The PDK used here is ASAP7 with modified .lib files: the timing, capacitance and power values were changed, while the .lef, .gds and wire RC files are unchanged. All results below are for the modified .lib, and differ from what the original PDK gives.

### src/rtl/inst_fetch.sv
// Instruction fetch stage: one-entry instruction register in front of decode,
// sequential PC advance, beq redirect with a one-cycle bubble.
module inst_fetch #(
    parameter logic [31:0] RESET_PC = 32'h0000_0000
) (
    input  logic        clk,
    input  logic        rst,
    input  logic [31:0] inst_in,
    output logic [31:0] pc_addr,
    input  logic        id_ready,
    input  logic        br_taken,
    input  logic [15:0] br_offset,
    output logic [31:0] ir,
    output logic [31:0] ir_pc,
    output logic        ir_valid,
    output logic [15:0] fetch_cnt
);

    typedef enum logic {
        EMPTY = 1'b0,
        FULL  = 1'b1
    } state_t;

    state_t      r_state;
    logic [29:0] r_pc_w;
    logic [31:0] r_ir;
    logic [29:0] r_ir_pc_w;
    logic [15:0] r_fetch_cnt;

    logic [29:0] w_seq_w;
    logic [29:0] w_br_target_w;

    // PCs are held as word addresses so the low two bits are structurally zero
    // and all arithmetic wraps modulo 2^32 on the byte address.
    assign w_seq_w       = r_pc_w + 30'd1;
    assign w_br_target_w = r_ir_pc_w + 30'd1 + {{14{br_offset[15]}}, br_offset};

    always_ff @(posedge clk or posedge rst) begin
        if (rst) begin
            r_state     <= EMPTY;
            r_pc_w      <= RESET_PC[31:2];
            r_ir        <= '0;
            r_ir_pc_w   <= '0;
            r_fetch_cnt <= '0;
        end else begin
            case (r_state)
                EMPTY: begin
                    r_ir      <= inst_in;
                    r_ir_pc_w <= r_pc_w;
                    r_pc_w    <= w_seq_w;
                    r_state   <= FULL;
                end
                FULL: begin
                    if (br_taken) begin
                        r_pc_w  <= w_br_target_w;
                        r_state <= EMPTY;
                    end else if (id_ready) begin
                        r_ir      <= inst_in;
                        r_ir_pc_w <= r_pc_w;
                        r_pc_w    <= w_seq_w;
                        r_state   <= FULL;
                        if (r_fetch_cnt != '1)
                            r_fetch_cnt <= r_fetch_cnt + 16'd1;
                    end
                end
                default: r_state <= EMPTY;
            endcase
        end
    end

    assign pc_addr   = {r_pc_w, 2'b00};
    assign ir        = r_ir;
    assign ir_pc     = {r_ir_pc_w, 2'b00};
    assign ir_valid  = r_state;
    assign fetch_cnt = r_fetch_cnt;

endmodule

### config.mk
export PLATFORM = asap7
export DESIGN_NAME = inst_fetch
export DESIGN_NICKNAME = d
export VERILOG_FILES = /design/src/rtl/inst_fetch.sv
export SDC_FILE = /design/constraint.sdc
export NUM_CORES = 1
export LEC_CHECK = 0
export ABC_CLOCK_PERIOD_IN_PS = 2010
export BUFFER_PORTS_ARGS = -buffer_cell BUFx2_ASAP7_75t_R
export CAP_MARGIN = 30
export CORE_MARGIN = 1
export CORE_UTILIZATION = 47
export CORNER = TC
export CTS_CLUSTER_SIZE = 30
export DETAILED_ROUTE_END_ITERATION = 7
export PLACE_DENSITY = 0.71
export SYNTH_ARGS = -nofsm -noshare
export SYNTH_HDL_FRONTEND = slang
export SYNTH_SLANG_ARGS = --single-unit
export TC_NLDM_LIB_FILES = /design/modified/asap7sc7p5t_AO_RVT_TT_nldm_211120.lib /design/modified/asap7sc7p5t_INVBUF_RVT_TT_nldm_220122.lib /design/modified/asap7sc7p5t_OA_RVT_TT_nldm_211120.lib /design/modified/asap7sc7p5t_SIMPLE_RVT_TT_nldm_211120.lib /design/modified/asap7sc7p5t_SEQ_RVT_TT_nldm_220123.lib
### constraint.sdc
# times in ps, capacitances in fF
create_clock -name clk -period 2010 [get_ports clk]
set_clock_uncertainty 15 [all_clocks]
set_input_delay 201 -clock clk [delete_from_list [all_inputs] [get_ports clk]]
set_output_delay 201 -clock clk [all_outputs]
set_load 2 [all_outputs]
### asap7_excerpts/config.mk
# Some lines of asap7/config.mk
# A value set with ?= is a default, which the design's own settings replace.
export DONT_USE_CELLS          = *x1p*_ASAP7* *xp*_ASAP7*
export DONT_USE_CELLS          += SDF* ICG*
export IO_PLACER_H             ?= M4
export IO_PLACER_V             ?= M5
export MIN_ROUTING_LAYER       ?= M2
export MIN_CLK_ROUTING_LAYER   ?= M4
export MAX_ROUTING_LAYER       ?= M7
### asap7_excerpts/tech.lef
# Some lines of asap7/lef/asap7_tech_1x_201209.lef
LAYER M2
  TYPE ROUTING ;
  DIRECTION HORIZONTAL ;
  WIDTH 0.018 ;
  PITCH 0.045 0.036 ;
END M2
LAYER M3
  TYPE ROUTING ;
  DIRECTION VERTICAL ;
  PITCH 0.036 ;
  WIDTH 0.018 ;
END M3
LAYER M4
  TYPE ROUTING ;
  DIRECTION HORIZONTAL ;
  PITCH 0.048 ;
  WIDTH 0.024 ;
END M4
LAYER M5
  TYPE ROUTING ;
  DIRECTION VERTICAL ;
  PITCH 0.048 ;
  WIDTH 0.024 ;
END M5
LAYER M6
  TYPE ROUTING ;
  DIRECTION HORIZONTAL ;
  PITCH 0.064 ;
  WIDTH 0.032 ;
END M6
LAYER M7
  TYPE ROUTING ;
  DIRECTION VERTICAL ;
  PITCH 0.064 ;
  WIDTH 0.032 ;
  TYPE ROUTING ;
  DIRECTION VERTICAL ;
END M7
# Some lines of asap7/lef/asap7sc7p5t_28_R_1x_220121a.lef
SITE asap7sc7p5t
  CLASS CORE ;
  SIZE 0.054 BY 0.270 ;
END asap7sc7p5t
### asap7_excerpts/setRC.tcl
# Some lines of asap7/setRC.tcl
# Resistance in kohm and capacitance in fF, per um of wire. Final timing uses extracted values instead.
set_layer_rc -layer M2 -resistance 4.62311E-02 -capacitance 1.84542E-01
set_layer_rc -layer M3 -resistance 3.63251E-02 -capacitance 1.53955E-01
set_layer_rc -layer M4 -resistance 2.03083E-02 -capacitance 1.89434E-01
set_layer_rc -layer M5 -resistance 1.93005E-02 -capacitance 1.71593E-01
set_layer_rc -layer M6 -resistance 1.18619E-02 -capacitance 1.76146E-01
set_layer_rc -layer M7 -resistance 1.25311E-02 -capacitance 1.47030E-01
set_wire_rc -signal -resistance 3.23151E-02 -capacitance 1.73323E-01
set_wire_rc -clock -resistance 5.13971E-02 -capacitance 1.44549E-01
### asap7_excerpts/modified/cells.lib
/* modified .lib (not the original values) */
/* An excerpt, not the whole library; the values are the modified ones that the flow read. It holds,
   for a selection of cell families, the type with the most instances after synthesis (run 1). It
   also covers part of the worst setup path after layout (run 1). Some of that path's arcs have
   their delay table, with only the index points near the path's slews and loads. Where several
   tables fit an arc's edges, the slowest sets its delay; tables that set no delay on this path are
   left out. Further tables are examples, with their first few index points only. Units and nominal
   conditions, the same in each file, are given once. Other cells, attributes and tables are
   omitted. */
/* /design/modified/asap7sc7p5t_AO_RVT_TT_nldm_211120.lib (modified) */
library (asap7sc7p5t_AO_RVT_TT_nldm_211120) {
  delay_model : table_lookup;
  capacitive_load_unit (1,ff);
  leakage_power_unit : "1pW";
  time_unit : "1ps";
  voltage_unit : "1V";
  nom_voltage : 0.7;
  lu_table_template (delay_template_7x7_x1) {
    variable_1 : input_net_transition;
    variable_2 : total_output_net_capacitance;
  }
  power_lut_template (power_template_7x7_x1) {
    variable_1 : input_transition_time;
    variable_2 : total_output_net_capacitance;
  }
  cell (AO21x1_ASAP7_75t_R) {
    area : 0.08748;
    leakage_power () {
      value : 131.04;
    }
    pin (Y) {
      direction : output;
      function : "(A1 * A2) + (B)";
      timing () {
        related_pin : "A2";
        timing_sense : positive_unate;
        timing_type : combinational;
        cell_fall (delay_template_7x7_x1) {
          index_1 ("10, 20, 40, 80");
          index_2 ("0.72, 1.44, 2.88");
          values ( \
            "35.5616, 40.8468, 49.8173", \
            "40.8426, 46.1132, 55.2438", \
            "49.4832, 54.9801, 64.4285", \
            "61.4855, 67.1675, 76.7428" \
          );
        }
      }
      internal_power () {
        related_pin : "B";
        when : "(!A1 * !A2)";
        rise_power (power_template_7x7_x1) {
          index_1 ("5, 10");
          index_2 ("0.72, 1.44, 2.88");
          values ( \
            "0.102083, 0.106177, 0.109529", \
            "0.0978811, 0.101744, 0.10522" \
          );
        }
      }
    }
    pin (A1) {
      direction : input;
      capacitance : 0.578266;
      rise_capacitance : 0.578266;
      fall_capacitance : 0.569378;
    }
    pin (A2) {
      direction : input;
      capacitance : 0.592821;
      rise_capacitance : 0.592821;
      fall_capacitance : 0.592394;
    }
    pin (B) {
      direction : input;
      capacitance : 0.593566;
      rise_capacitance : 0.58709;
      fall_capacitance : 0.593566;
    }
  }
}
/* /design/modified/asap7sc7p5t_INVBUF_RVT_TT_nldm_220122.lib (modified) */
library (asap7sc7p5t_INVBUF_RVT_TT_nldm_211120) {
  lu_table_template (delay_template_7x7_x1) {
    variable_1 : input_net_transition;
    variable_2 : total_output_net_capacitance;
  }
  cell (BUFx2_ASAP7_75t_R) {
    area : 0.0729;
    leakage_power () {
      value : 126.876;
    }
    pin (Y) {
      direction : output;
      function : "A";
      timing () {
        related_pin : "A";
        timing_sense : positive_unate;
        timing_type : combinational;
        cell_rise (delay_template_7x7_x1) {
          index_1 ("5, 10, 20");
          index_2 ("1.44, 2.88, 5.76");
          values ( \
            "20.9097, 25.0035, 32.3806", \
            "23.1046, 27.1124, 34.6247", \
            "27.0934, 31.1283, 38.4728" \
          );
        }
      }
    }
    pin (A) {
      direction : input;
      capacitance : 0.480851;
      rise_capacitance : 0.480851;
      fall_capacitance : 0.480807;
    }
  }
  cell (INVx1_ASAP7_75t_R) {
    area : 0.04374;
    leakage_power () {
      value : 25.5794;
    }
    pin (Y) {
      direction : output;
      function : "!A";
      timing () {
        related_pin : "A";
        timing_sense : negative_unate;
        timing_type : combinational;
        cell_rise (delay_template_7x7_x1) {
          index_1 ("5, 10, 20");
          index_2 ("0.72, 1.44, 2.88");
          values ( \
            "7.32158, 10.4317, 16.51", \
            "9.22132, 12.3129, 18.3517", \
            "12.2888, 16.1847, 22.4345" \
          );
        }
      }
    }
    pin (A) {
      direction : input;
      capacitance : 0.663323;
      rise_capacitance : 0.663323;
      fall_capacitance : 0.663022;
    }
  }
}
/* /design/modified/asap7sc7p5t_OA_RVT_TT_nldm_211120.lib (modified) */
library (asap7sc7p5t_OA_RVT_TT_nldm_211120) {
  lu_table_template (delay_template_7x7_x1) {
    variable_1 : input_net_transition;
    variable_2 : total_output_net_capacitance;
  }
  cell (OA211x2_ASAP7_75t_R) {
    area : 0.11664;
    pin (Y) {
      direction : output;
      function : "(A1 * B * C) + (A2 * B * C)";
      timing () {
        related_pin : "C";
        timing_sense : positive_unate;
        timing_type : combinational;
        when : "(A1 * A2 * B)";
        cell_fall (delay_template_7x7_x1) {
          index_1 ("5, 10, 20");
          index_2 ("1.44, 2.88");
          values ( \
            "45.8872, 50.9153", \
            "47.9234, 52.9807", \
            "52.209, 57.2608" \
          );
        }
      }
    }
    pin (A1) {
      direction : input;
      capacitance : 0.449045;
      rise_capacitance : 0.444473;
      fall_capacitance : 0.449045;
    }
    pin (A2) {
      direction : input;
      capacitance : 0.475555;
      rise_capacitance : 0.475319;
      fall_capacitance : 0.475555;
    }
    pin (B) {
      direction : input;
      capacitance : 0.362307;
      rise_capacitance : 0.362307;
      fall_capacitance : 0.356545;
    }
    pin (C) {
      direction : input;
      capacitance : 0.372098;
      rise_capacitance : 0.372098;
      fall_capacitance : 0.364188;
    }
  }
  cell (OA21x2_ASAP7_75t_R) {
    area : 0.10206;
    leakage_power () {
      value : 138.701;
    }
    pin (Y) {
      direction : output;
      function : "(A1 * B) + (A2 * B)";
    }
    pin (A1) {
      direction : input;
      capacitance : 0.510309;
      rise_capacitance : 0.503373;
      fall_capacitance : 0.510309;
    }
    pin (A2) {
      direction : input;
      capacitance : 0.5381;
      rise_capacitance : 0.53721;
      fall_capacitance : 0.5381;
    }
    pin (B) {
      direction : input;
      capacitance : 0.526842;
      rise_capacitance : 0.526842;
      fall_capacitance : 0.519902;
    }
  }
}
/* /design/modified/asap7sc7p5t_SIMPLE_RVT_TT_nldm_211120.lib (modified) */
library (asap7sc7p5t_SIMPLE_RVT_TT_nldm_211120) {
  lu_table_template (delay_template_7x7_x1) {
    variable_1 : input_net_transition;
    variable_2 : total_output_net_capacitance;
  }
  power_lut_template (power_template_7x7_x1) {
    variable_1 : input_transition_time;
    variable_2 : total_output_net_capacitance;
  }
  cell (AND2x2_ASAP7_75t_R) {
    area : 0.08748;
    leakage_power () {
      value : 112.34;
    }
    pin (Y) {
      direction : output;
      function : "(A * B)";
      timing () {
        related_pin : "A";
        timing_sense : positive_unate;
        timing_type : combinational;
        cell_rise (delay_template_7x7_x1) {
          index_1 ("5, 10, 20");
          index_2 ("1.44, 2.88, 5.76");
          values ( \
            "19.4254, 23.0074, 29.2308", \
            "20.6363, 24.2075, 30.4549", \
            "22.944, 26.5091, 32.7406" \
          );
        }
      }
    }
    pin (A) {
      direction : input;
      capacitance : 0.449493;
      rise_capacitance : 0.449493;
      fall_capacitance : 0.437196;
    }
    pin (B) {
      direction : input;
      capacitance : 0.489479;
      rise_capacitance : 0.489203;
      fall_capacitance : 0.489479;
    }
  }
  cell (MAJx2_ASAP7_75t_R) {
    area : 0.13122;
    leakage_power () {
      value : 121.917;
    }
    pin (Y) {
      direction : output;
      function : "(A * B) + (A * C) + (B * C)";
      timing () {
        related_pin : "A";
        timing_sense : positive_unate;
        timing_type : combinational;
        cell_rise (delay_template_7x7_x1) {
          index_1 ("5, 10, 20");
          index_2 ("1.44, 2.88, 5.76");
          values ( \
            "32.7097, 38.514, 48.3691", \
            "34.9364, 40.7291, 50.5837", \
            "39.8188, 45.5889, 55.4424" \
          );
        }
      }
    }
    pin (A) {
      direction : input;
      capacitance : 0.758975;
      rise_capacitance : 0.758513;
      fall_capacitance : 0.758975;
    }
    pin (B) {
      direction : input;
      capacitance : 1.43219;
      rise_capacitance : 1.42084;
      fall_capacitance : 1.43219;
    }
    pin (C) {
      direction : input;
      capacitance : 1.21794;
      rise_capacitance : 1.21794;
      fall_capacitance : 1.21689;
    }
  }
  cell (NAND2x1_ASAP7_75t_R) {
    area : 0.08748;
    leakage_power () {
      value : 71.1637;
    }
    pin (Y) {
      direction : output;
      function : "(!A) + (!B)";
      timing () {
        related_pin : "A";
        timing_sense : negative_unate;
        timing_type : combinational;
        cell_rise (delay_template_7x7_x1) {
          index_1 ("5, 10");
          index_2 ("0.72, 1.44, 2.88");
          values ( \
            "17.8486, 22.947, 32.8912", \
            "20.7991, 26.0649, 35.9759" \
          );
        }
      }
    }
    pin (A) {
      direction : input;
      capacitance : 1.00008;
      rise_capacitance : 1.00008;
      fall_capacitance : 0.963511;
    }
    pin (B) {
      direction : input;
      capacitance : 1.00023;
      rise_capacitance : 0.998731;
      fall_capacitance : 1.00023;
    }
  }
  cell (NOR2x1_ASAP7_75t_R) {
    area : 0.08748;
    leakage_power () {
      value : 85.3453;
    }
    pin (Y) {
      direction : output;
      function : "(!A * !B)";
      timing () {
        related_pin : "A";
        timing_sense : negative_unate;
        timing_type : combinational;
        cell_rise (delay_template_7x7_x1) {
          index_1 ("5, 10");
          index_2 ("0.72, 1.44");
          values ( \
            "9.59102, 12.4904", \
            "11.1448, 14.0671" \
          );
        }
      }
    }
    pin (A) {
      direction : input;
      capacitance : 1.23167;
      rise_capacitance : 1.1854;
      fall_capacitance : 1.23167;
    }
    pin (B) {
      direction : input;
      capacitance : 1.25113;
      rise_capacitance : 1.25113;
      fall_capacitance : 1.24809;
    }
  }
  cell (OR2x2_ASAP7_75t_R) {
    area : 0.08748;
    pin (Y) {
      direction : output;
      function : "(A) + (B)";
      timing () {
        related_pin : "B";
        timing_sense : positive_unate;
        timing_type : combinational;
        cell_fall (delay_template_7x7_x1) {
          index_1 ("40, 80");
          index_2 ("2.88, 5.76");
          values ( \
            "65.768, 76.0215", \
            "81.0619, 91.6392" \
          );
        }
      }
    }
    pin (A) {
      direction : input;
      capacitance : 0.456045;
      rise_capacitance : 0.445912;
      fall_capacitance : 0.456045;
    }
    pin (B) {
      direction : input;
      capacitance : 0.468688;
      rise_capacitance : 0.468688;
      fall_capacitance : 0.467603;
    }
  }
  cell (OR3x1_ASAP7_75t_R) {
    area : 0.08748;
    leakage_power () {
      value : 91.8714;
    }
    pin (Y) {
      direction : output;
      function : "(A) + (B) + (C)";
    }
    pin (A) {
      direction : input;
      capacitance : 0.532358;
      rise_capacitance : 0.532358;
      fall_capacitance : 0.530471;
    }
    pin (B) {
      direction : input;
      capacitance : 0.497756;
      rise_capacitance : 0.487569;
      fall_capacitance : 0.497756;
    }
    pin (C) {
      direction : input;
      capacitance : 0.498013;
      rise_capacitance : 0.486876;
      fall_capacitance : 0.498013;
    }
  }
  cell (TIEHIx1_ASAP7_75t_R) {
    area : 0.04374;
    leakage_power () {
      value : 0.464721;
    }
    pin (H) {
      direction : output;
      function : "1";
    }
  }
  cell (XNOR2x2_ASAP7_75t_R) {
    area : 0.16038;
    leakage_power () {
      value : 125.365;
    }
    pin (Y) {
      direction : output;
      function : "(A * B) + (!A * !B)";
      timing () {
        related_pin : "A";
        timing_sense : positive_unate;
        timing_type : combinational;
        when : "B";
        cell_rise (delay_template_7x7_x1) {
          index_1 ("5, 10, 20");
          index_2 ("1.44, 2.88, 5.76");
          values ( \
            "22.791, 26.6373, 33.2426", \
            "23.9926, 27.8385, 34.4451", \
            "26.3324, 30.1655, 36.7475" \
          );
        }
      }
      internal_power () {
        related_pin : "B";
        when : "!A";
        rise_power (power_template_7x7_x1) {
          index_1 ("5, 10");
          index_2 ("1.44, 2.88, 5.76");
          values ( \
            "0.876547, 0.890577, 0.904363", \
            "0.86946, 0.882909, 0.89619" \
          );
        }
      }
    }
    pin (A) {
      direction : input;
      capacitance : 1.23527;
      rise_capacitance : 1.22986;
      fall_capacitance : 1.23527;
    }
    pin (B) {
      direction : input;
      capacitance : 1.19424;
      rise_capacitance : 1.19424;
      fall_capacitance : 1.06143;
    }
  }
}
/* /design/modified/asap7sc7p5t_SEQ_RVT_TT_nldm_220123.lib (modified) */
library (asap7sc7p5t_SEQ_RVT_TT_nldm_220123) {
  lu_table_template (delay_template_7x7) {
    variable_1 : input_net_transition;
    variable_2 : total_output_net_capacitance;
  }
  power_lut_template (passive_power_template_7x1) {
    variable_1 : input_transition_time;
  }
  cell (DFFASRHQNx1_ASAP7_75t_R) {
    area : 0.37908;
    leakage_power () {
      value : 181.79;
    }
    pin (QN) {
      direction : output;
      function : "IQN";
      timing () {
        related_pin : "CLK";
        timing_sense : non_unate;
        timing_type : rising_edge;
        cell_fall (delay_template_7x7) {
          index_1 ("40, 80");
          index_2 ("2.88, 5.76");
          values ( \
            "84.9916, 99.6362", \
            "93.9522, 108.601" \
          );
        }
      }
    }
    pin (CLK) {
      direction : input;
      capacitance : 0.564737;
      rise_capacitance : 0.564737;
      fall_capacitance : 0.562537;
      internal_power () {
        when : "(!D * !RESETN * !SETN * !QN)";
        rise_power (passive_power_template_7x1) {
          index_1 ("5, 10, 20");
          values ( \
            "0.333767, 0.330135, 0.324035" \
          );
        }
      }
    }
    pin (D) {
      direction : input;
      capacitance : 0.685248;
      rise_capacitance : 0.685248;
      fall_capacitance : 0.681681;
    }
    pin (RESETN) {
      direction : input;
      capacitance : 0.902544;
      rise_capacitance : 0.902544;
      fall_capacitance : 0.899535;
    }
    pin (SETN) {
      direction : input;
      capacitance : 1.31693;
      rise_capacitance : 1.31423;
      fall_capacitance : 1.31693;
    }
    ff (IQN,IQNN) {
      clear : "!SETN";
      clocked_on : "CLK";
      next_state : "!D";
      preset : "!RESETN";
    }
  }
}
# results with the modified .lib
-- Word-level counts from Yosys, hierarchy flattened
Cells that the tools add are included.
- bits in registers: 109
- reduce and logical (&&, ||, !) cells: 2
- equal/unequal tests: 4
- muxes and demuxes: 11
- bitwise operators: 2
- $add $sub $neg: 4
- operators with widths (kind ; count):
    30-bit 2-to-1 mux ; 4
    30-bit one-hot mux with 2 select lines ; 2
    32-bit 2-to-1 mux ; 2
    32-bit one-hot mux with 2 select lines ; 1
    30-bit by 1-bit adder with 30-bit output (second input constant) ; 2
    30-bit adder ; 1
    16-bit by 1-bit adder with 16-bit output (second input constant) ; 1
    16-bit inequality test (second input constant) ; 1
    2-bit inequality test (second input constant) ; 2
    4-bit AND reduction ; 1
    3-bit inequality test (second input constant) ; 1
    1-bit NOT ; 2
    1-bit one-hot mux with 2 select lines ; 1
    2-bit AND reduction ; 1
    1-bit 2-to-1 mux ; 1

-- Logic depth before layout (Yosys ltp)
Gate-level depths: netlist (run 1).
- depth in word-level cells: 4
- gate-level depth with buffers: 12
- mapped depth without buffers: 12

-- Worst setup path before layout (run 1)
No wires, ideal clock.
- path type: flip-flop to flip-flop
- start point: reg r_pc_w[11]
- end point: reg r_pc_w[29]
- stages on the path, launching flop included: 12
- setup slack: 1166.8 ps
- data arrival time: 819.2 ps
- buffers on the path: 2
- setup time: 9.0 ps
- cell sequence: DFFASRHQNx1 -> OR5x1 -> OR5x1 -> OR4x1 -> OR2x2 -> BUFx3 -> OR5x1 -> OR3x1 -> OR3x1 -> AO21x1 -> OA211x2 -> BUFx3
- cells in the longest elaborated chain, start to end: 4
- RTL lines (what ; RTL line ; text):
    start, declared ; 25 ; logic [29:0] r_pc_w;
    start signal, assigned ; 41 ; r_pc_w <= RESET_PC[31:2];
    start signal, assigned ; 50 ; r_pc_w <= w_seq_w;
    start signal, assigned ; 55 ; r_pc_w <= w_br_target_w;
    30-bit by 1-bit adder with 30-bit output (*) ; 35 ; assign w_seq_w = r_pc_w + 30'd1;
    30-bit 2-to-1 mux ; 57 ; end else if (id_ready) begin
    30-bit 2-to-1 mux ; 54 ; if (br_taken) begin
    30-bit one-hot mux with 2 select lines (*) ; 46 ; case (r_state)
Mark *: on every way between the ends. The rest lies on a longest branch, timed or not. The select of a mux whose other input is x is not followed.
A chain may end at the register's enable or synchronous reset.

-- Worst setup path after layout (run 1)
Same ends and word-level chain as after synthesis.

-- Cells and area after synthesis (run 1), for the excerpt's cell types
- instances and area (cell ; count ; total area (µm²)):
    INVx1 ; 132 ; 5.774
    DFFASRHQNx1 ; 109 ; 41.320
    AO21x1 ; 77 ; 6.736
    AND2x2 ; 70 ; 6.124
    OA21x2 ; 49 ; 5.001
    BUFx2 ; 49 ; 3.572
    XNOR2x2 ; 46 ; 7.377
    NAND2x1 ; 38 ; 3.324
    OR3x1 ; 29 ; 2.537
    OR2x2 ; 21 ; 1.837
    OA211x2 ; 15 ; 1.750
    NOR2x1 ; 14 ; 1.225
    MAJx2 ; 3 ; 0.394
    TIEHIx1 ; 1 ; 0.044
    types not in the excerpt (25) ; 157 ; 20.179
    total ; 810 ; 107.192

-- Slew, load and delay along the final worst setup path (run 1)
With extracted wires. A load is pins plus wire; the timer also models wire resistance, so a delay can differ from the table's value at that load.
- path type: flip-flop to flip-flop
- launch clock arrival: 89.0 ps
- arcs (cell ; timing arc ; edges ; input wire delay (ps) ; input transition (ps) ; load capacitance (fF) ; cell delay (ps) ; output arrival (ps)):
    DFFASRHQNx1 ; CLK to QN ; rise to fall ; 0.0 ; 50.8 ; 4.10 ; 93.5 ; 182.5
    OR5x1 ; E to Y ; fall to fall ; 0.3 ; 52.1 ; 1.15 ; 100.0 ; 282.8
    OR5x1 ; E to Y ; fall to fall ; 0.1 ; 35.0 ; 3.17 ; 114.1 ; 397.0
    OR4x1 ; C to Y ; fall to fall ; 0.5 ; 62.0 ; 2.79 ; 101.3 ; 498.8
    OR2x2 ; B to Y ; fall to fall ; 0.3 ; 53.4 ; 5.28 ; 79.1 ; 578.2
    OR5x1 ; E to Y ; fall to fall ; 1.0 ; 46.1 ; 3.33 ; 118.2 ; 697.3
    OR3x1 ; C to Y ; fall to fall ; 0.3 ; 64.3 ; 2.47 ; 82.5 ; 780.1
    OR3x1 ; C to Y ; fall to fall ; 0.2 ; 44.7 ; 0.69 ; 63.3 ; 843.6
    AO21x1 ; A2 to Y ; fall to fall ; 0.1 ; 23.7 ; 0.46 ; 40.6 ; 884.2
    OA211x2 ; C to Y ; fall to fall ; 0.0 ; 16.6 ; 0.73 ; 48.3 ; 932.5
- data arrival time: 932.5 ps
- data required time: 2078.9 ps
- setup slack: 1146.4 ps

# results with the modified .lib
==> results.cfg, run 1 <==
[status]
status = complete, no violations

[worst_setup_path]
crit_path_start_kind = flop
cp_max_fo = 7
cp-end-kind = flop
crit_chain = OR5x1, OR5x1, OR4x1, OR2x2, OR5x1, OR3x1, OR3x1, AO21x1, OA211x2
cp.arrival_ps = 933
critical_path_class = reg -> reg
crit_buf_inv = 0
cp_common_cell = OR5x1
cp_top_family = simple AND/OR/NAND/NOR gates
critPathSlowestCell = OR5x1
cp_slowest_stage_delay_ps = 118
required_ps = 2079

[sta]
post-route-period-util_pct = 43.0
finalWorstSetupSlack_ps = 1146
rsz0062_at_grt = false
fin_crit_ps = 864
tightestPinTransition_ps = 236
hold_viol = 0
setup_tns_ps = 0
fmax_ghz = 1.16
slew_headroom_pct = 26.3
finalSetupViolCount = 0
whs_ps = 68.1
slew_violations = 0

[synthesis]
syn_inst = 810
synth_cell_type_count = 39
synth_adder_area_share_pct = 0.558
postSynthAreaPerCell_sq_um = 0.132
yosys_warnings = 1
syn_area_sq_um = 107
ys_async_sr_fraction_pct = 100
ys_seq_elements = 109
ys.flop_type = DFFASRHQNx1
yosysSeqAreaShare_pct = 38.5
synth_xor_xnor_area_share_pct = 9.58
synth_comb_area_leader = compound AO/OA/AOI/OAI gates
synthSimpleGateAreaFrac_pct = 18.8
synth_compound_area_share_pct = 23.5

[layout]
nFillCells = 1254
layout.nets = 1100
layout_common_cells = 160 x BUFx2, 131 x INVx1, 109 x DFFASRHQNx1, 109 x TIEHIx1, 76 x AO21x1
multi_input_area_sq_um = 56.3
antenna_cells = 0
final_cells = 1162
final_common_cell = BUFx2
seqCellArea_sq_um = 41.3
syn_to_final_growth_pct = 18.3
drive_above_1_share_pct = 40.3

[hold_path]
hold_path.class = reg -> reg

[detailed_routing]
num_vias = 8187
top_layer_used = M5
wl_m2_microns = 917
drtIter0Drc = 176
drtAntennaViolNets = 0
via_per_inst = 7.05
routed_wl_microns = 2400
wl_per_cell_microns = 2.06
dr.pass1.iters = 4
wl_m4_microns = 204
wl_m3_microns = 1160
drc = 0

[placement]
globalplace.congestion = 0.556
pre_cts_ws_ps = 1165
port_buffers = 160
hpwlAfterDp_microns = 1810
placed_cells = 1146

[clock_tree]
cts_resized = 0
clk-insertion-delay-late_ps = 89
cts_sinks = 109
htree_levels = 3
numCtsBuffers = 9
root_buffer = BUFx4
holdBufCountCts = 0
cts_tree = done
clk_pin_slew_ps = 52
clock_path_buffers = 2
cts_setup_buffers = 0

[global_routing]
grt_pass1_vias = 7348
overflow = 0
grt_max_degree = 61
grt_pass1_wl_microns = 3800
grt_use_total_pct = 9.87

[pwr]
swShare_pct = 35.9
combPwrFrac_pct = 53.2
leakage_nw = 65.2
p_clk_share_pct = 11.9
power.switching_mw = 0.137
seq_power_share_pct = 34.9
p_int_mw = 0.245
ir_drop_mv = 0.877
cellPowerDensity_mw_per_mm2 = 3010

[floorplanning]
die_w_microns = 17.1
start_util_pct = 47.9
fp.coreArea_sq_um = 224
ios = 165
rows = 55
die_h_microns = 17.1
design.die.area_sq_um = 292

[run]
cap_violations = 0
cells in the mapped netlist (2+ instances only):
library cell | instances | area share [%]
AND2x2 | 70 | 5.7
AND3x1 | 15 | 1.2
AND4x1 | 12 | 1.1
AO211x2 | 3 | 0.65
AO21x1 | 77 | 6.3
AO221x1 | 2 | 0.27
AO222x2 | 4 | 0.65
AO22x1 | 15 | 1.8
AO32x1 | 14 | 1.5
AOI211x1 | 3 | 0.49
AOI21x1 | 17 | 1.8
BUFx2 | 49 | 3.3
BUFx3 | 2 | 0.16
DFFASRHQNx1 | 109 | 39
INVx1 | 132 | 5.4
MAJx2 | 3 | 0.37
NAND2x1 | 38 | 3.1
NOR2x1 | 14 | 1.1
OA211x2 | 15 | 1.6
OA21x2 | 49 | 4.7
OA222x2 | 7 | 1.1
OA22x2 | 2 | 0.27
OAI21x1 | 13 | 1.4
OAI22x1 | 2 | 0.27
OR2x2 | 21 | 1.7
OR3x1 | 29 | 2.4
OR4x1 | 11 | 1.0
OR5x1 | 9 | 0.98
XNOR2x2 | 46 | 6.9
XOR2x2 | 18 | 2.7
worst min-delay path, stage by stage, from the launching register on:
cell and delay, ps:
DFFASRHQNx1 76, OAI21x1 13, AND2x2 21
power by group through the flow:
stage          Clock (mW)  Sequential, mW  Combinational, mW
2_1_floorplan           0           0.125              0.173
3_3_place_gp            0           0.135              0.203
3_5_place_dp            0           0.136              0.203
4_1_cts            0.0462           0.133              0.204
5_1_grt            0.0480           0.135              0.211
6_report           0.0454           0.133              0.203
path summary, 6_finish.rpt:
check                           depth (start not counted)  slack [ps]            to    startpoint
worst max-delay path                                    9        1146    r_pc_w[29]    r_pc_w[11]
worst min-delay path                                    2          68  fetch_cnt[7]  fetch_cnt[7]
worst max register to register                          9        1146    r_pc_w[29]    r_pc_w[11]
worst min register to register                          2          68  fetch_cnt[7]  fetch_cnt[7]
max in group asynchronous                               3        1649         ir[7]           rst
min in group asynchronous                               2         120        ir[14]           rst
state kept, by name, summed over array words and instances (netlist names):
register and count:
r_ir_pc_w 30, ir_valid 1, r_pc_w 30, ir 32
fetch_cnt 16
cell type report:
| class | count | area share, % |
|---|---|---|
| multi-input cells | 516 | 44.4 |
| flip-flops and latches | 109 | 32.6 |
| repair buffers | 166 | 9.62 |
| inverters | 132 | 4.59 |
| tie cells | 113 | 3.90 |
| well taps | 110 | 2.53 |
| clock inverters | 7 | 1.64 |
| clock buffers | 9 | 0.725 |
layer usage:
layer / GRT usage (%) / vias to the layer above
M4: 2.16 / 128
M7: 0 / -
M2: 23.3 / 4458
M6: 0 / 0
M5: 3.76 / 0
M1: - / 3066
M3: 19.2 / 535
cells by family after synthesis:
group           count (synthesis)
compound gates                226
xor+xnor                       64
fa+ha+maj                       4
buf+inv                       183
flops                         109
other cells                     2
simple gates                  222
per-stage QoR:
| stage | power [mW] | utilization (%) | instance area [sq um] |
|---|---|---|---|
| 5_1_grt | 0.394 | 56.7 | 127 |
| 3_5_place_dp | 0.339 | 55.3 | 124 |
| 4_1_cts | 0.383 | 56.7 | 127 |
| 6_report | 0.382 | 56.7 | 127 |
| 2_1_floorplan | 0.298 | - | 112 |
| 3_3_place_gp | 0.338 | 55.3 | 124 |
Note: power is estimated with default switching activity, not from simulation.
==> run 2, diff against run 1 <==
- ABC_AREA: default -> 1
- ABC_CLOCK_PERIOD_IN_PS: 2010 -> 730
- PLACE_DENSITY: 0.71 -> 0.73
- clock period: 2010 -> 730 ps (I/O delays scaled with it)
# results with the modified .lib
==> run 2 against run 1 <==
  * Power rose to 3.0 times the previous value
  * Critical path depth down 1
  * Synthesized area up 15%
  * Global-route usage up 0.089 points
  * Synthesized cell count up 30%
  * Sequential power rose to 2.5 times the previous value
  * Fmax up 77%
  * Setup slack worse by 910 ps
  * Non-clock buffer count up 33
  * Flip-flop and latch count unchanged
  * Hold slack worse by 63 ps
  * Die area up 13%
  * Critical endpoint is now r_pc_w[23]
==> results.cfg, run 2 <==
[clock_tree]
holdBufCountCts = 0
clk_pin_slew_ps = 41
cts_setup_buffers = 0
cts_sinks = 109
htree_levels = 3
numCtsBuffers = 9
clock_path_buffers = 2
cts_tree = done
clk-insertion-delay-late_ps = 87
root_buffer = BUFx4
cts_resized = 0

[status]
status = complete, no violations

[detailed_routing]
via_per_inst = 6.43
routed_wl_microns = 2730
drc = 0
drtIter0Drc = 186
num_vias = 9381
dr.pass1.iters = 4
drtAntennaViolNets = 0
wl_per_cell_microns = 1.87

[worst_setup_path]
crit_path_start_kind = flop
critical_path_class = reg -> reg
cp-end-kind = flop
cp.arrival_ps = 561
cp_max_fo = 18
required_ps = 802

[pwr]
leakage_nw = 78.4
combPwrFrac_pct = 57.3
power.switching_mw = 0.442
cellPowerDensity_mw_per_mm2 = 7780
seq_power_share_pct = 29.7
p_int_mw = 0.688
p_clk_share_pct = 13.0
ir_drop_mv = 2.76
swShare_pct = 39.1

[layout]
antenna_cells = 0
layout.nets = 1389
final_common_cell = INVx1
nFillCells = 1459
layout_common_cells = 230 x INVx1, 189 x BUFx2, 140 x NOR2x1
drive_above_1_share_pct = 32.0
largest_reg_flops = 32
syn_to_final_growth_pct = 18.1

[run]
cap_violations = 0

[synthesis]
yosysSeqAreaShare_pct = 33.6
synth_common_cells = 231 x INVx1, 140 x NOR2x1, 126 x AND2x2
postSynthAreaPerCell_sq_um = 0.117
synth_cell_type_count = 36
syn_inst = 1054
yosys_warnings = 1
ys.flop_type = DFFASRHQNx1
synth.most_common_cell = INVx1
synth_top_area_share_pct = 33.6
synth_area_leaders = DFFASRHQNx1 34%, OAI21x1 11%, NOR2x1 10%
synth_area_leader_cell = DFFASRHQNx1
ys_seq_elements = 109
ys_async_sr_fraction_pct = 100
syn_area_sq_um = 123

[floorplanning]
ios = 165
rows = 59
die_w_microns = 18.2
die_h_microns = 18.2
fp.coreArea_sq_um = 257
start_util_pct = 47.8
design.die.area_sq_um = 330

[global_routing]
grt_max_degree = 85
grt_use_total_pct = 9.96
overflow = 0
grt_pass1_vias = 8542
grt_pass1_wl_microns = 4230

[sta]
fin_crit_ps = 489
slew_violations = 0
tightestPinTransition_ps = 266
fmax_ghz = 2.05
finalSetupViolCount = 0
setup_tns_ps = 0
hold_viol = 0
rsz0062_at_grt = false
post-route-period-util_pct = 67.0
slew_headroom_pct = 16.8
whs_ps = 4.95

[placement]
globalplace.congestion = 0.565
hpwlAfterDp_microns = 2190
port_buffers = 160

[hold_path]
hold_path.class = in -> reg
[run 2: cell count changes after synthesis, moves of 21 or more]
| cell | delta |
|---|---|
| INVx1 | +99 |
| XNOR2x2 | -32 |
| AND2x2 | +56 |
| AO21x1 | +21 |
| OA21x2 | -34 |
| OR2x2 | -21 |
| BUFx2 | -21 |
| AND3x1 | +46 |
| OR3x1 | -26 |
| NOR2x1 | +126 |
| OAI21x1 | +101 |
| XOR2x2 | +22 |
| NAND2x1 | -33 |
[run 2: power by group through the flow]
stage | Combinational [mW] | Sequential, mW | Clock [mW]
2_1_floorplan | 0.529 | 0.328 | 0
3_3_place_gp | 0.640 | 0.342 | 0
3_5_place_dp | 0.643 | 0.342 | 0
4_1_cts | 0.645 | 0.335 | 0.148
5_1_grt | 0.675 | 0.339 | 0.153
6_report | 0.647 | 0.335 | 0.147
[run 2: routing by layer]
metal  GRT usage [%]  wire length [microns]
M5              2.31                     76
M3              19.5                   1300
M2              23.6                   1060
M7                 0                      0
M4              3.55                    284
M6                 0                      0
[run 2: worst paths after layout]
path | from | to | slack (ps) | cells past startpoint
min | inst_in[16] | ir[16] | 5 | 2
max | ir_valid | r_pc_w[23] | 241 | 8
min reg2reg | r_pc_w[15] | r_pc_w[15] | 48 | 1
max reg2reg | ir_valid | r_pc_w[23] | 241 | 8
max in group asynchronous | rst | r_ir_pc_w[10] | 512 | 3
min in group asynchronous | rst | ir[8] | 12 | 2
[run 2: per-stage QoR]
stage               utilization, %  cell area (sq um)  cells  setup slack [ps]  power [mW]
floorplan                        -                128   1165               264       0.856
global placement              54.7                141   1414               231       0.982
detailed placement            54.7                141   1414               218       0.985
CTS                           55.6                143   1430               238        1.13
global route                  56.5                145   1459               221        1.17
finish                        56.5                145   1459               241        1.13
[run 2: cells by family (layout without fill, tap and decap cells)]
kind of cell	count (synthesis)	in the layout	synth area share, %
simple gates	349	349	25.1
buf+inv	280	456	11.5
compound gates	257	257	22.2
flops	109	109	33.6
xor+xnor	56	56	7.33
other cells	2	113	0.0711
fa+ha+maj	1	1	0.166
[run 2: critical path, cell delays in order (launching register included)]
cell and delay [ps]:
DFFASRHQNx1 94, NOR2x1 75, AND2x2 50, INVx1 83, BUFx3 80, OAI21x1 26
INVx1 17, OAI21x1 18, AND2x2 23
[run 2: final cells by class]
class | instances | area [sq um] | area share [%]
Timing Repair Buffer | 199 | 14.8 | 10.2
Tie cell | 113 | 4.94 | 3.40
Tap cell | 118 | 3.44 | 2.37
Inverter | 241 | 10.8 | 7.42
Clock inverter | 3 | 0.525 | 0.361
Sequential cell | 109 | 41.3 | 28.5
Clock buffer | 13 | 1.97 | 1.36
Multi-Input combinational cell | 663 | 67.5 | 46.5
==> run 3, diff against run 2 <==
- ABC_CLOCK_PERIOD_IN_PS: 730 -> 420
- clock period: 730 -> 420 ps (I/O delays scaled with it)
# results with the modified .lib
==> run 3 against run 2 <==
  * The run now ends with setup timing unresolved
  * Routed wire length is 8.7% higher
  * Via count is 5.4% higher
  * Power is 79% higher
  * Register-to-register slack worse by 250 ps
  * Critical path type unchanged
==> results.cfg, run 3 (synthesized netlist as in run 2, its figures left out) <==
[placement]
globalplace.congestion = 0.593
port_buffers = 160
pre_cts_ws_ps = -3.64
hpwlAfterDp_microns = 2330
placed_cells = 1450

[worst_setup_path]
rrSetupSlack_ps = -4
cp_max_fo = 3
reg2regPathDepth = 14
cp.arrival_ps = 473
cp_slowest_stage_delay_ps = 77
reg2reg_from = r_ir_pc_w[0]
r2r_end = r_pc_w[26]
crit_path_start_kind = flop
critical_path_class = reg -> reg
crit_chain = INVx2, NOR2x1, INVx2, FAx1, NOR2x1, OAI21x1, OAI21x1, INVx1, OAI21x1, AND2x2, NOR2x1, AND2x2, NOR2x1, OAI21x1
critPathSlowestCell = DFFASRHQNx1
cp-end-kind = flop
required_ps = 469

[clock_tree]
cts_tree = done
htree_levels = 3
clock_path_buffers = 2
numCtsBuffers = 9
clk-insertion-delay-late_ps = 88
cts_sinks = 109
clk_pin_slew_ps = 43
root_buffer = BUFx4

[layout]
layout.nets = 1471
largest_reg_flops = 32
drive_above_1_share_pct = 36.3
syn_to_final_growth_pct = 23.7
antenna_cells = 0
final_cells = 1541
layout_common_cells = 228 x INVx1, 228 x BUFx2, 138 x NOR2x1

[detailed_routing]
dr.pass1.iters = 4
wl_m2_microns = 1070
num_vias = 9887
wl_per_cell_microns = 1.92
via_per_inst = 6.42
wl_m3_microns = 1460
drtIter0Drc = 202
wl_m4_microns = 354
routed_wl_microns = 2970
drtAntennaViolNets = 0
drc = 0

[floorplanning]
die_w_microns = 18.2
rows = 59
ios = 165
design.die.area_sq_um = 330
die_h_microns = 18.2
fp.coreArea_sq_um = 257
start_util_pct = 47.8

[global_routing]
grt_pass1_wl_microns = 4590
grt_use_total_pct = 10.9
overflow = 0
grt_pass1_vias = 9171
grt_max_degree = 51

[run]
cap_violations = 0

[sta]
setup_tns_ps = -7.62
tightestPinTransition_ps = 153
slew_headroom_pct = 52.3
whs_ps = 10.5
slew_violations = 0
post-route-period-util_pct = 101
hold_viol = 0
fmax_ghz = 2.36
finalSetupViolCount = 4
rsz0062_at_grt = true
fin_crit_ps = 424
finalWorstSetupSlack_ps = -3.89

[pwr]
seq_power_share_pct = 28.5
p_int_mw = 1.22
p_total_mw = 2.02
cellPowerDensity_mw_per_mm2 = 13300
leakage_nw = 85.6
combPwrFrac_pct = 60.1
swShare_pct = 39.3
ir_drop_mv = 5.25
p_clk_share_pct = 11.4
power.switching_mw = 0.792

[status]
violations = setup timing
status = complete, but fails checks

[hold_path]
hold_path.class = in -> async
## run 3: changes by cell type in the layout (fill, tap and decap cells not counted), moves of 2 or more
cell / change
NOR2x1: -2
BUFx2: +39
BUFx10: -3
BUFx3: +41
BUFx6f: +4
INVx1: -2
AND3x1: -2
INVx2: +2
NOR2x2: +2
## run 3: worst max-delay path, delay by kind of cell (launching register included)
kind	cells	cell delay, ps
AO/OA/AOI/OAI	4	92
adder cells (fa/ha/maj)	1	44
buffers and inverters	3	47
flip-flops	1	77
AND/OR/NAND/NOR	6	125
## run 3: worst max path at each step
| stage | start | endpoint | slack, ps |
|---|---|---|---|
| global placement | r_ir_pc_w[0] | r_pc_w[26] | 6 |
| finish | r_ir_pc_w[0] | r_pc_w[26] | -4 |
| detailed placement | r_ir_pc_w[0] | r_pc_w[26] | -4 |
| CTS | r_ir_pc_w[0] | r_pc_w[10] | -6 |
| floorplan | r_ir_pc_w[0] | r_pc_w[20] | 2 |
| global route | r_ir_pc_w[0] | r_pc_w[26] | -24 |
## run 3: power groups by stage
stage / combinational [mW] / sequential (mW) / clock, mW
after CTS: 1.20 / 0.574 / 0.231
after global routing: 1.26 / 0.581 / 0.240
after global placement: 1.17 / 0.586 / 0
final: 1.21 / 0.575 / 0.229
after floorplan: 0.919 / 0.568 / 0
after detailed placement: 1.18 / 0.586 / 0
## run 3: layout make-up
type                    count  area, sq um
clock buffers              12         1.53
clock inverters             4        0.816
fillers                  1407          105
inverters                 241         10.8
multi-input cells         663         67.7
flip-flops and latches    109         41.3
well taps                 118         3.44
tie cells                 113         4.94
repair buffers            281         21.6
## run 3: metal layers
layer / vias to the layer above / GRT usage [%] / share of wire (%)
M6: 0 / 0 / 0
M4: 83 / 3.47 / 12
M5: 0 / 2.13 / 2.5
M3: 618 / 22.3 / 49
M7: - / 0 / 0
M1: 3853 / - / -
M2: 5333 / 25.4 / 36
## run 3: repair_timing
action | 4_1_cts | 5_1_grt
resized for setup | 2 | 4
pin swaps | 5 | 21
setup endpoints to repair | 7 | 20
setup buffers | 3 | 4
hold buffers | 68 | 0
hold endpoints to repair | 82 | 0
## run 3: per-stage QoR
stage | util, % | instance area (sq um)
3_3_place_gp | 56.0 | 144
4_1_cts | 58.9 | 152
5_1_grt | 59.2 | 152
6_report | 59.2 | 152
3_5_place_dp | 56.0 | 144
2_1_floorplan | - | 128
